$ cat src/rtl/mc_ctrl.sv
// ---------------------------------------------------------------------------
// mc_ctrl -- multi-cycle control FSM for the MIPS core.
//
// Sequences the shared ALU, the immediate extender, PC, IR, register file and
// data memory through fetch / decode / execute / memory / writeback. Data
// memory accesses hold in MRD/MWR until dmem_ready. A retired-instruction
// counter (instret) counts every completed instruction and wraps.
//
// Ports:
//   clk, rst_n        clock (rising edge), asynchronous active-low reset
//   opcode, funct     IR[31:26] / IR[5:0]
//   alu_zero          ALU result == 0 (used for beq)
//   dmem_ready        data memory completes its access this cycle
//   pc_wr, npc_sel    PC load enable / next-PC source
//   ir_wr             IR load enable
//   reg_wr, reg_dst   register-file write enable / destination (0 rt, 1 rd)
//   mem_to_reg        write-back source (0 ALU, 1 memory)
//   alu_src_b, alu_op ALU operand-B source / operation
//   ext_sign          extender mode (1 sign, 0 zero)
//   dm_rd, dm_wr      data-memory read / write request
//   illegal, retired  one-cycle pulses
//   instret           retired-instruction count
//   state_o           current state encoding (debug)
// ---------------------------------------------------------------------------
module mc_ctrl #(
    parameter int CNT_W = 32
) (
    input  logic             clk,
    input  logic             rst_n,
    input  logic [5:0]       opcode,
    input  logic [5:0]       funct,
    input  logic             alu_zero,
    input  logic             dmem_ready,
    output logic             pc_wr,
    output logic [1:0]       npc_sel,
    output logic             ir_wr,
    output logic             reg_wr,
    output logic             reg_dst,
    output logic             mem_to_reg,
    output logic             alu_src_b,
    output logic             ext_sign,
    output logic [2:0]       alu_op,
    output logic             dm_rd,
    output logic             dm_wr,
    output logic             illegal,
    output logic             retired,
    output logic [CNT_W-1:0] instret,
    output logic [3:0]       state_o
);

    typedef enum logic [3:0] {
        S_INIT  = 4'd0,
        S_FETCH = 4'd1,
        S_DCD   = 4'd2,
        S_EXE   = 4'd3,
        S_WB    = 4'd4,
        S_ADR   = 4'd5,
        S_MRD   = 4'd6,
        S_MWB   = 4'd7,
        S_MWR   = 4'd8,
        S_BR    = 4'd9,
        S_JMP   = 4'd10
    } state_t;

    localparam logic [5:0] OP_RTYPE = 6'b000000;
    localparam logic [5:0] OP_ORI   = 6'b001101;
    localparam logic [5:0] OP_LUI   = 6'b001111;
    localparam logic [5:0] OP_LW    = 6'b100011;
    localparam logic [5:0] OP_SW    = 6'b101011;
    localparam logic [5:0] OP_BEQ   = 6'b000100;
    localparam logic [5:0] OP_J     = 6'b000010;
    localparam logic [5:0] FN_ADDU  = 6'b100001;
    localparam logic [5:0] FN_SUBU  = 6'b100011;

    localparam logic [2:0] ALU_ADD = 3'b000;
    localparam logic [2:0] ALU_SUB = 3'b001;
    localparam logic [2:0] ALU_OR  = 3'b010;
    localparam logic [2:0] ALU_LUI = 3'b011;

    state_t             state_q, state_d;
    logic [CNT_W-1:0]   instret_q, instret_d;

    // Instruction decode
    logic is_addu, is_subu, is_rtype, is_ori, is_lui, is_lw, is_sw, is_beq, is_j;
    logic is_legal;

    always_comb begin
        is_addu  = (opcode == OP_RTYPE) && (funct == FN_ADDU);
        is_subu  = (opcode == OP_RTYPE) && (funct == FN_SUBU);
        is_rtype = is_addu || is_subu;
        is_ori   = (opcode == OP_ORI);
        is_lui   = (opcode == OP_LUI);
        is_lw    = (opcode == OP_LW);
        is_sw    = (opcode == OP_SW);
        is_beq   = (opcode == OP_BEQ);
        is_j     = (opcode == OP_J);
        is_legal = is_rtype || is_ori || is_lui || is_lw || is_sw || is_beq || is_j;
    end

    // Next state and Moore-per-state outputs
    always_comb begin
        state_d    = state_q;
        pc_wr      = 1'b0;
        npc_sel    = 2'b00;
        ir_wr      = 1'b0;
        reg_wr     = 1'b0;
        reg_dst    = 1'b0;
        mem_to_reg = 1'b0;
        alu_src_b  = 1'b0;
        alu_op     = ALU_ADD;
        dm_rd      = 1'b0;
        dm_wr      = 1'b0;
        illegal    = 1'b0;
        retired    = 1'b0;
        // Immediates of loads, stores and branch offsets are signed; the
        // logical immediates (ori/lui) are zero-extended.
        ext_sign   = (state_q != S_INIT) && (is_lw || is_sw || is_beq);

        unique case (state_q)
            S_INIT: begin
                state_d = S_FETCH;
            end
            S_FETCH: begin
                ir_wr   = 1'b1;
                pc_wr   = 1'b1;
                state_d = S_DCD;
            end
            S_DCD: begin
                if (is_rtype || is_ori || is_lui) begin
                    state_d = S_EXE;
                end else if (is_lw || is_sw) begin
                    state_d = S_ADR;
                end else if (is_beq) begin
                    state_d = S_BR;
                end else if (is_j) begin
                    state_d = S_JMP;
                end else begin
                    illegal = 1'b1;
                    state_d = S_FETCH;
                end
            end
            S_EXE: begin
                if (is_ori) begin
                    alu_src_b = 1'b1;
                    alu_op    = ALU_OR;
                end else if (is_lui) begin
                    alu_src_b = 1'b1;
                    alu_op    = ALU_LUI;
                end else begin
                    alu_op    = is_subu ? ALU_SUB : ALU_ADD;
                end
                state_d = S_WB;
            end
            S_WB: begin
                reg_wr  = 1'b1;
                reg_dst = is_rtype;
                retired = 1'b1;
                state_d = S_FETCH;
            end
            S_ADR: begin
                alu_src_b = 1'b1;
                state_d   = is_sw ? S_MWR : S_MRD;
            end
            S_MRD: begin
                dm_rd     = 1'b1;
                alu_src_b = 1'b1;
                if (dmem_ready) begin
                    state_d = S_MWB;
                end
            end
            S_MWB: begin
                reg_wr     = 1'b1;
                mem_to_reg = 1'b1;
                retired    = 1'b1;
                state_d    = S_FETCH;
            end
            S_MWR: begin
                dm_wr     = 1'b1;
                alu_src_b = 1'b1;
                // The store completes (and retires) on the ready cycle itself.
                if (dmem_ready) begin
                    retired = 1'b1;
                    state_d = S_FETCH;
                end
            end
            S_BR: begin
                alu_op  = ALU_SUB;
                pc_wr   = alu_zero;
                npc_sel = 2'b01;
                retired = 1'b1;
                state_d = S_FETCH;
            end
            S_JMP: begin
                pc_wr   = 1'b1;
                npc_sel = 2'b10;
                retired = 1'b1;
                state_d = S_FETCH;
            end
            default: begin
                // Unreachable encodings recover to FETCH.
                state_d = S_FETCH;
            end
        endcase
    end

    always_comb begin
        instret_d = instret_q + (retired ? CNT_W'(1) : CNT_W'(0));
    end

    always_ff @(posedge clk or negedge rst_n) begin
        if (!rst_n) begin
            state_q   <= S_INIT;
            instret_q <= '0;
        end else begin
            state_q   <= state_d;
            instret_q <= instret_d;
        end
    end

    assign instret = instret_q;
    assign state_o = state_q;

endmodule

$ cat config.mk
export PLATFORM = ihp-sg13g2
export DESIGN_NAME = mc_ctrl
export DESIGN_NICKNAME = d
export VERILOG_FILES = /design/src/rtl/mc_ctrl.sv
export SDC_FILE = /design/constraint.sdc
export NUM_CORES = 1
export LEC_CHECK = 0
export BUFFER_PORTS_ARGS = -buffer_cell sg13g2_buf_2
export CAP_MARGIN = 25
export CORE_ASPECT_RATIO = 1.5
export CORE_MARGIN = 25
export CORE_UTILIZATION = 48
export CTS_CLUSTER_DIAMETER = 40
export DETAILED_ROUTE_END_ITERATION = 10
export PLACE_DENSITY = 0.83
export SKIP_CTS_REPAIR_TIMING = 1
export SLEW_MARGIN = 20
export SYNTH_ARGS = -nofsm -noshare
export SYNTH_HDL_FRONTEND = slang
export SYNTH_SLANG_ARGS = --single-unit
export TNS_END_PERCENT = 20
$ cat constraint.sdc
create_clock -name clk -period 1.15 [get_ports clk]
set_input_delay 0.23 -clock clk [delete_from_list [all_inputs] [get_ports clk]]
set_output_delay 0.23 -clock clk [all_outputs]
set_load 0.05 [all_outputs]
==> results.cfg, run 1 <==
[sta]
fmax_mhz = 738
hold_violations = 0
drv_fanout = 0
setup_slack_ps = -205
fin_worst_hold_slack_ps = 211
setup_viol = 36
drv_slew = 0
layout_min_cycle_time_ps = 1350
max_slew_margin_pct = 90.4
post-route-period-util_pct = 118
fin_worst_skew_ps = 3.26
worst_pin_slew_ps = 241
rsz0062_at_grt = yes

[grt]
grt_use_total_pct = 6.30
first_global_vias = 1958
grt-ovfl-total = 0
grt_start_max_net_pins = 9
grt_first_pass_wirelength_mm = 13.1
antenna_found_initial = 0

[place]
dp_hpwl_mm = 7.07
routabilityCongestion = 0.558
place_inst = 358
io_buffer_count = 66
preCtsSetupSlack_ps = -285
place_area_um2 = 4770

[die]
die_area_um2 = 19300
io_pins = 68
die_w_um = 122
taps = 0
fp.dieH_um = 158
rows = 28
initial_utilization_pct = 49.3
coreArea_um2 = 7570

[drt]
dr.max_layer_used = Metal4
drt-pass1-iter-count = 4
vias = 2168
wl_metal3_mm = 3.78
drtIter0Drc = 193
wl_per_cell_um = 25.9
wl_metal4_um = 746
detail_route.vias_per_cell = 5.65
wl_mm = 9.93
antenna_left = 0
drcViolationCount = 0
wl_metal2_mm = 5.40

[layout]
num_antenna_cells = 0
fin_nets = 395
drive_gt1_share_pct = 38.8
fin_area_um2 = 5500
finalNonFillerCells = 384
fillCellCount = 331
syn2layout_area_growth_pct = 47.6

[critical_path]
critPathCaptureType = primary output
regToRegEndpoint = instret[23]
regToRegStartpoint = state_o[1]
cp.required_ps = 920
start_kind = input port
cp_max_fo = 3
arrival_ps = 1120
r2r_slack_ps = -190
reg2regPathDepth = 8
critPathBufInv = 5
cpMaxStageDelayCell = buf_4
cp_top_family = buffers and inverters
critPathKind = input port to primary output
crit_path_cell_trace = buf_2 -> buf_2 -> nand4_1 -> buf_1 -> buf_1 -> nor4_1 -> buf_4
max_stage_delay_ps = 200

[logic_synthesis]
yosys.area.top_type = dfrbpq_1
ys_top_cells_by_count = dfrbpq_1, inv_1, nor2_1
yosys_register_bits = 36
synth-compound-area-share_pct = 4.18
syn-num-nets = 247
ys_warn_count = 1
yosys-top-cells-area = dfrbpq_1, xnor2_1, xor2_1, nor2_1, nand2_1
syn-cell-area_um2 = 3730
synthMuxAreaShare_pct = 0
ys_seq_area_share_pct = 47.3
synthSimpleGateAreaFrac_pct = 28.6
yosysMostFrequentCell = dfrbpq_1
synth-main-ff-cell = dfrbpq_1
synth_comb_area_leader = simple AND/OR/NAND/NOR gates
synth-xor-area-share_pct = 13.2
netlist_instances = 231
yosysTopAreaCellShare_pct = 47.3
synth_area_per_cell_um2 = 16.1
ys_types = 30

[power]
power_uw = 4300
power.switching_uw = 1440
ir_worst_vdd_uv = 14900
p_comb_share_pct = 40.6
p_per_area_nw_per_um2 = 782
sw_frac_of_total_pct = 33.5
leakagePower_uw = 0.174
p_seq_share_pct = 45.0
internal_power_uw = 2860
clockPowerShare_pct = 14.5

[job]
maxCapViolations = 0

[clocking]
clkSinkCount = 36
clock_latency_ps = 220
cts.path.max_buffers = 2
h-tree-depth = 3
cts_tree = built
cts_buffers = 9
clockRootBuffer = buf_4
clkTransAtPathRegs_ps = 40

[status]
violations = negative setup slack
status = finished with violations

[hold_path]
hold_class = input port to async pin
[cells in the final DEF (no fill, tap or decap), types with 2 or more instances in the layout]
cell type | synthesis | final
buf_8 | 2 | 12
nand2b_1 | 5 | 5
nor4_1 | 10 | 3
nor2_2 | 1 | 10
nand2_1 | 21 | 16
nor2_1 | 25 | 16
nor3_2 | 6 | 11
buf_2 | 1 | 64
xnor2_1 | 20 | 20
buf_1 | 3 | 58
o21ai_1 | 4 | 4
a21oi_1 | 10 | 7
nand4_1 | 9 | 9
or4_1 | 2 | 2
dfrbpq_1 | 36 | 29
or3_1 | 3 | 3
buf_4 | 2 | 22
and2_1 | 3 | 3
and3_1 | 3 | 3
inv_1 | 25 | 27
nor3_1 | 10 | 5
nand2_2 | 0 | 5
nor4_2 | 2 | 9
a21oi_2 | 1 | 4
nand3_1 | 7 | 7
dfrbpq_2 | 0 | 7
xor2_1 | 14 | 14
[cells by family (layout without fill, tap and decap cells)]
group / Yosys count / after routing
buf+inv: 33 / 186
flops: 36 / 36
xor+xnor: 34 / 34
simple gates: 111 / 111
compound gates: 16 / 16
other cells: 1 / 1
[worst register-to-register path, delay by kind of cell, from the launching register on]
kind            cells  stage delay, ps
flops               1             210
xor+xnor            2             270
compound gates      1              60
buf+inv             2             230
simple gates        3             450
[sequential cells by signal, indices dropped and copies added, names as in the netlist]
| signal | count |
|---|---|
| state_o | 4 |
| instret | 32 |
[worst max path at each step]
stage / to / from / slack [ps] / cells past startpoint
floorplan: instret[14] / state_o[0] / -380 / 9
global placement: alu_op[0] / opcode[4] / -190 / 8
detailed placement: alu_op[0] / opcode[4] / -280 / 8
global route: instret[23] / state_o[1] / -300 / 8
CTS: alu_op[0] / opcode[4] / -290 / 8
finish: alu_op[1] / opcode[0] / -200 / 7
[layer usage]
metal	global-route usage (%)	vias up
Metal5	0	-
Metal4	0.0991	0
Metal3	9.02	98
Metal2	17.0	970
Metal1	-	1100
[power groups by stage]
stage,clock network [uW],registers [uW],logic (uW)
4_1_cts,632,1920,1350
3_3_place_gp,0,1940,1330
5_1_grt,688,1950,1860
3_5_place_dp,0,1940,1340
6_report,622,1940,1740
2_1_floorplan,0,2160,630
[layout make-up]
class | instances | area [um^2] | area share (%)
multi-input combinational | 161 | 1900 | 34.5
clock buffer | 12 | 152 | 2.77
tie | 1 | 7.26 | 0.132
clock inverter | 4 | 21.8 | 0.396
inverter | 25 | 151 | 2.74
timing repair buffer | 145 | 1500 | 27.2
sequential | 36 | 1780 | 32.3
[stage by stage]
step	TNS (ps)	utilization, %
3_3_place_gp	-2630	63.1
3_5_place_dp	-3710	63.1
4_1_cts	-4280	65.4
6_report	-3120	72.7
5_1_grt	-6460	72.7
2_1_floorplan	-9560	-
Note: power is estimated with default switching activity, not from simulation.
==> inputs of run 2 (changes only) <==
- ABC_AREA: default -> 0
- CORE_UTILIZATION: 48 -> 49
- CTS_BUF_LIST: default -> sg13g2_buf_8
- PLACE_DENSITY: 0.83 -> 0.85
==> run 2 against run 1 <==
  * The run still ends with negative setup slack unresolved
  * Sequential share of layout area grew 0.54 points
  * Utilization grew 2.5 points
  * Total power is 1.7% higher
  * Critical path depth is 1 higher
  * Highest routed layer unchanged
  * Worst hold slack improved by 58 ps
  * Non-clock buffer count down 2
  * Cell count shrank 0.52%
  * Critical endpoint is now alu_op[0]
  * Die area fell by 1.3%
  * Flip-flop and latch count unchanged
  * Global-route usage increased by 0.40 points
==> results.cfg, run 2 (synthesis results as in run 1) <==
[job]
maxCapViolations = 0

[drt]
drt-pass1-iter-count = 4
vias = 2146
wl_mm = 9.48
wl_metal4_um = 395
wl_metal3_mm = 3.74
drcViolationCount = 0
wl_metal2_mm = 5.34
drtIter0Drc = 187
antenna_left = 0
detail_route.vias_per_cell = 5.62
wl_per_cell_um = 24.8

[critical_path]
r2r_slack_ps = -110
critPathBufInv = 2
cpMaxStageDelayCell = nor4_2
cp_top_family = simple AND/OR/NAND/NOR gates
critPathCaptureType = primary output
cp.required_ps = 920
critPathKind = input port to primary output
arrival_ps = 1160
cp_max_fo = 2
start_kind = input port
crit_path_cell_trace = buf_16 -> nor4_2 -> and2_1 -> nand4_1 -> a21oi_1 -> a21oi_2 -> nor3_2 -> buf_8
max_stage_delay_ps = 180

[layout]
regArea_um2 = 1780
num_antenna_cells = 0
finalNonFillerCells = 382
syn2layout_area_growth_pct = 45.2
final_common_cell = buf_2
multi_input_area_um2 = 1860
drive_gt1_share_pct = 35.3
fin_nets = 393
fillCellCount = 307
layout_common_cells = buf_2, buf_1, inv_1
final_util_pct = 75.2
largest_reg_flops = 32

[sta]
drv_slew = 0
fmax_mhz = 718
fin_worst_skew_ps = 4.59
post-route-period-util_pct = 121
drv_fanout = 0
worst_pin_slew_ps = 180
layout_min_cycle_time_ps = 1390
setup_slack_ps = -243
hold_violations = 0
setup_viol = 32
max_slew_margin_pct = 92.8
rsz0062_at_grt = yes

[status]
status = finished with violations
violations = negative setup slack

[grt]
grt_start_max_net_pins = 9
first_global_vias = 2109
grt_first_pass_wirelength_mm = 13.8
grt_use_total_pct = 6.70
antenna_found_initial = 0
grt-ovfl-total = 0

[clocking]
h-tree-depth = 3
clkTransAtPathRegs_ps = 30
cts.path.max_buffers = 2
cts_tree = built
cts_buffers = 9
clkSinkCount = 36
clockRootBuffer = buf_8
clock_latency_ps = 170

[die]
initial_utilization_pct = 51.8
fp.dieH_um = 157
coreArea_um2 = 7200
die_area_um2 = 19000
die_w_um = 121
io_pins = 68
rows = 27
taps = 0

[power]
leakagePower_uw = 0.154
p_per_area_nw_per_um2 = 808
power_uw = 4370
ir_worst_vdd_uv = 7770

[hold_path]
hold_class = register to register

[place]
preCtsSetupSlack_ps = -318
io_buffer_count = 66
place_inst = 359
routabilityCongestion = 0.563
dp_hpwl_mm = 7.36
-- run 2: metrics by stage --
| step | TNS, ps | hold slack [ps] | instance area [um^2] |
|---|---|---|---|
| CTS | -4960 | 279 | 5050 |
| detailed placement | -5080 | 267 | 4800 |
| floorplan | -9560 | 327 | 3760 |
| finish | -2300 | 269 | 5410 |
| global placement | -3220 | 266 | 4800 |
| global route | -4650 | 294 | 5410 |
-- run 2: worst paths after layout --
path	from	endpoint	cells past startpoint
worst min register to register	instret[31]	instret[31]	1
worst max-delay path	opcode[3]	alu_op[0]	8
worst max register to register	instret[2]	instret[28]	8
worst min-delay path	instret[31]	instret[31]	1
max in group asynchronous	rst_n	instret[29]	3
min in group asynchronous	rst_n	instret[12]	1
-- run 2: final cells by class --
class / count / share of cell area (%)
flip-flops and latches: 36 / 32.8
clock buffers: 9 / 3.92
inverters: 25 / 2.55
multi-input cells: 161 / 34.4
tie cells: 1 / 0.134
clock inverters: 7 / 0.704
repair buffers: 143 / 25.4
-- run 2: per-layer routing --
metal | track usage, % | part of all wire (%)
Metal2 | 18.0 | 56
Metal3 | 9.71 | 39
Metal4 | 0 | 4.2
Metal5 | 0 | 0
-- run 2: power by group --
group / total (uW) / switching, uW / internal, uW
clock network: 939 / 347 / 592
registers: 1940 / 80.8 / 1860
logic: 1500 / 971 / 527
total: 4370 / 1400 / 2980
-- run 2: worst register-to-register path, delay by kind of cell (launching register included) --
family	cells	stage delay [ps]
and+or+nand+nor	4	560
DFF	1	190
xor gates and xnor gates	1	100
buffers and inverters	2	230
AOI/OAI and AO/OA	1	60
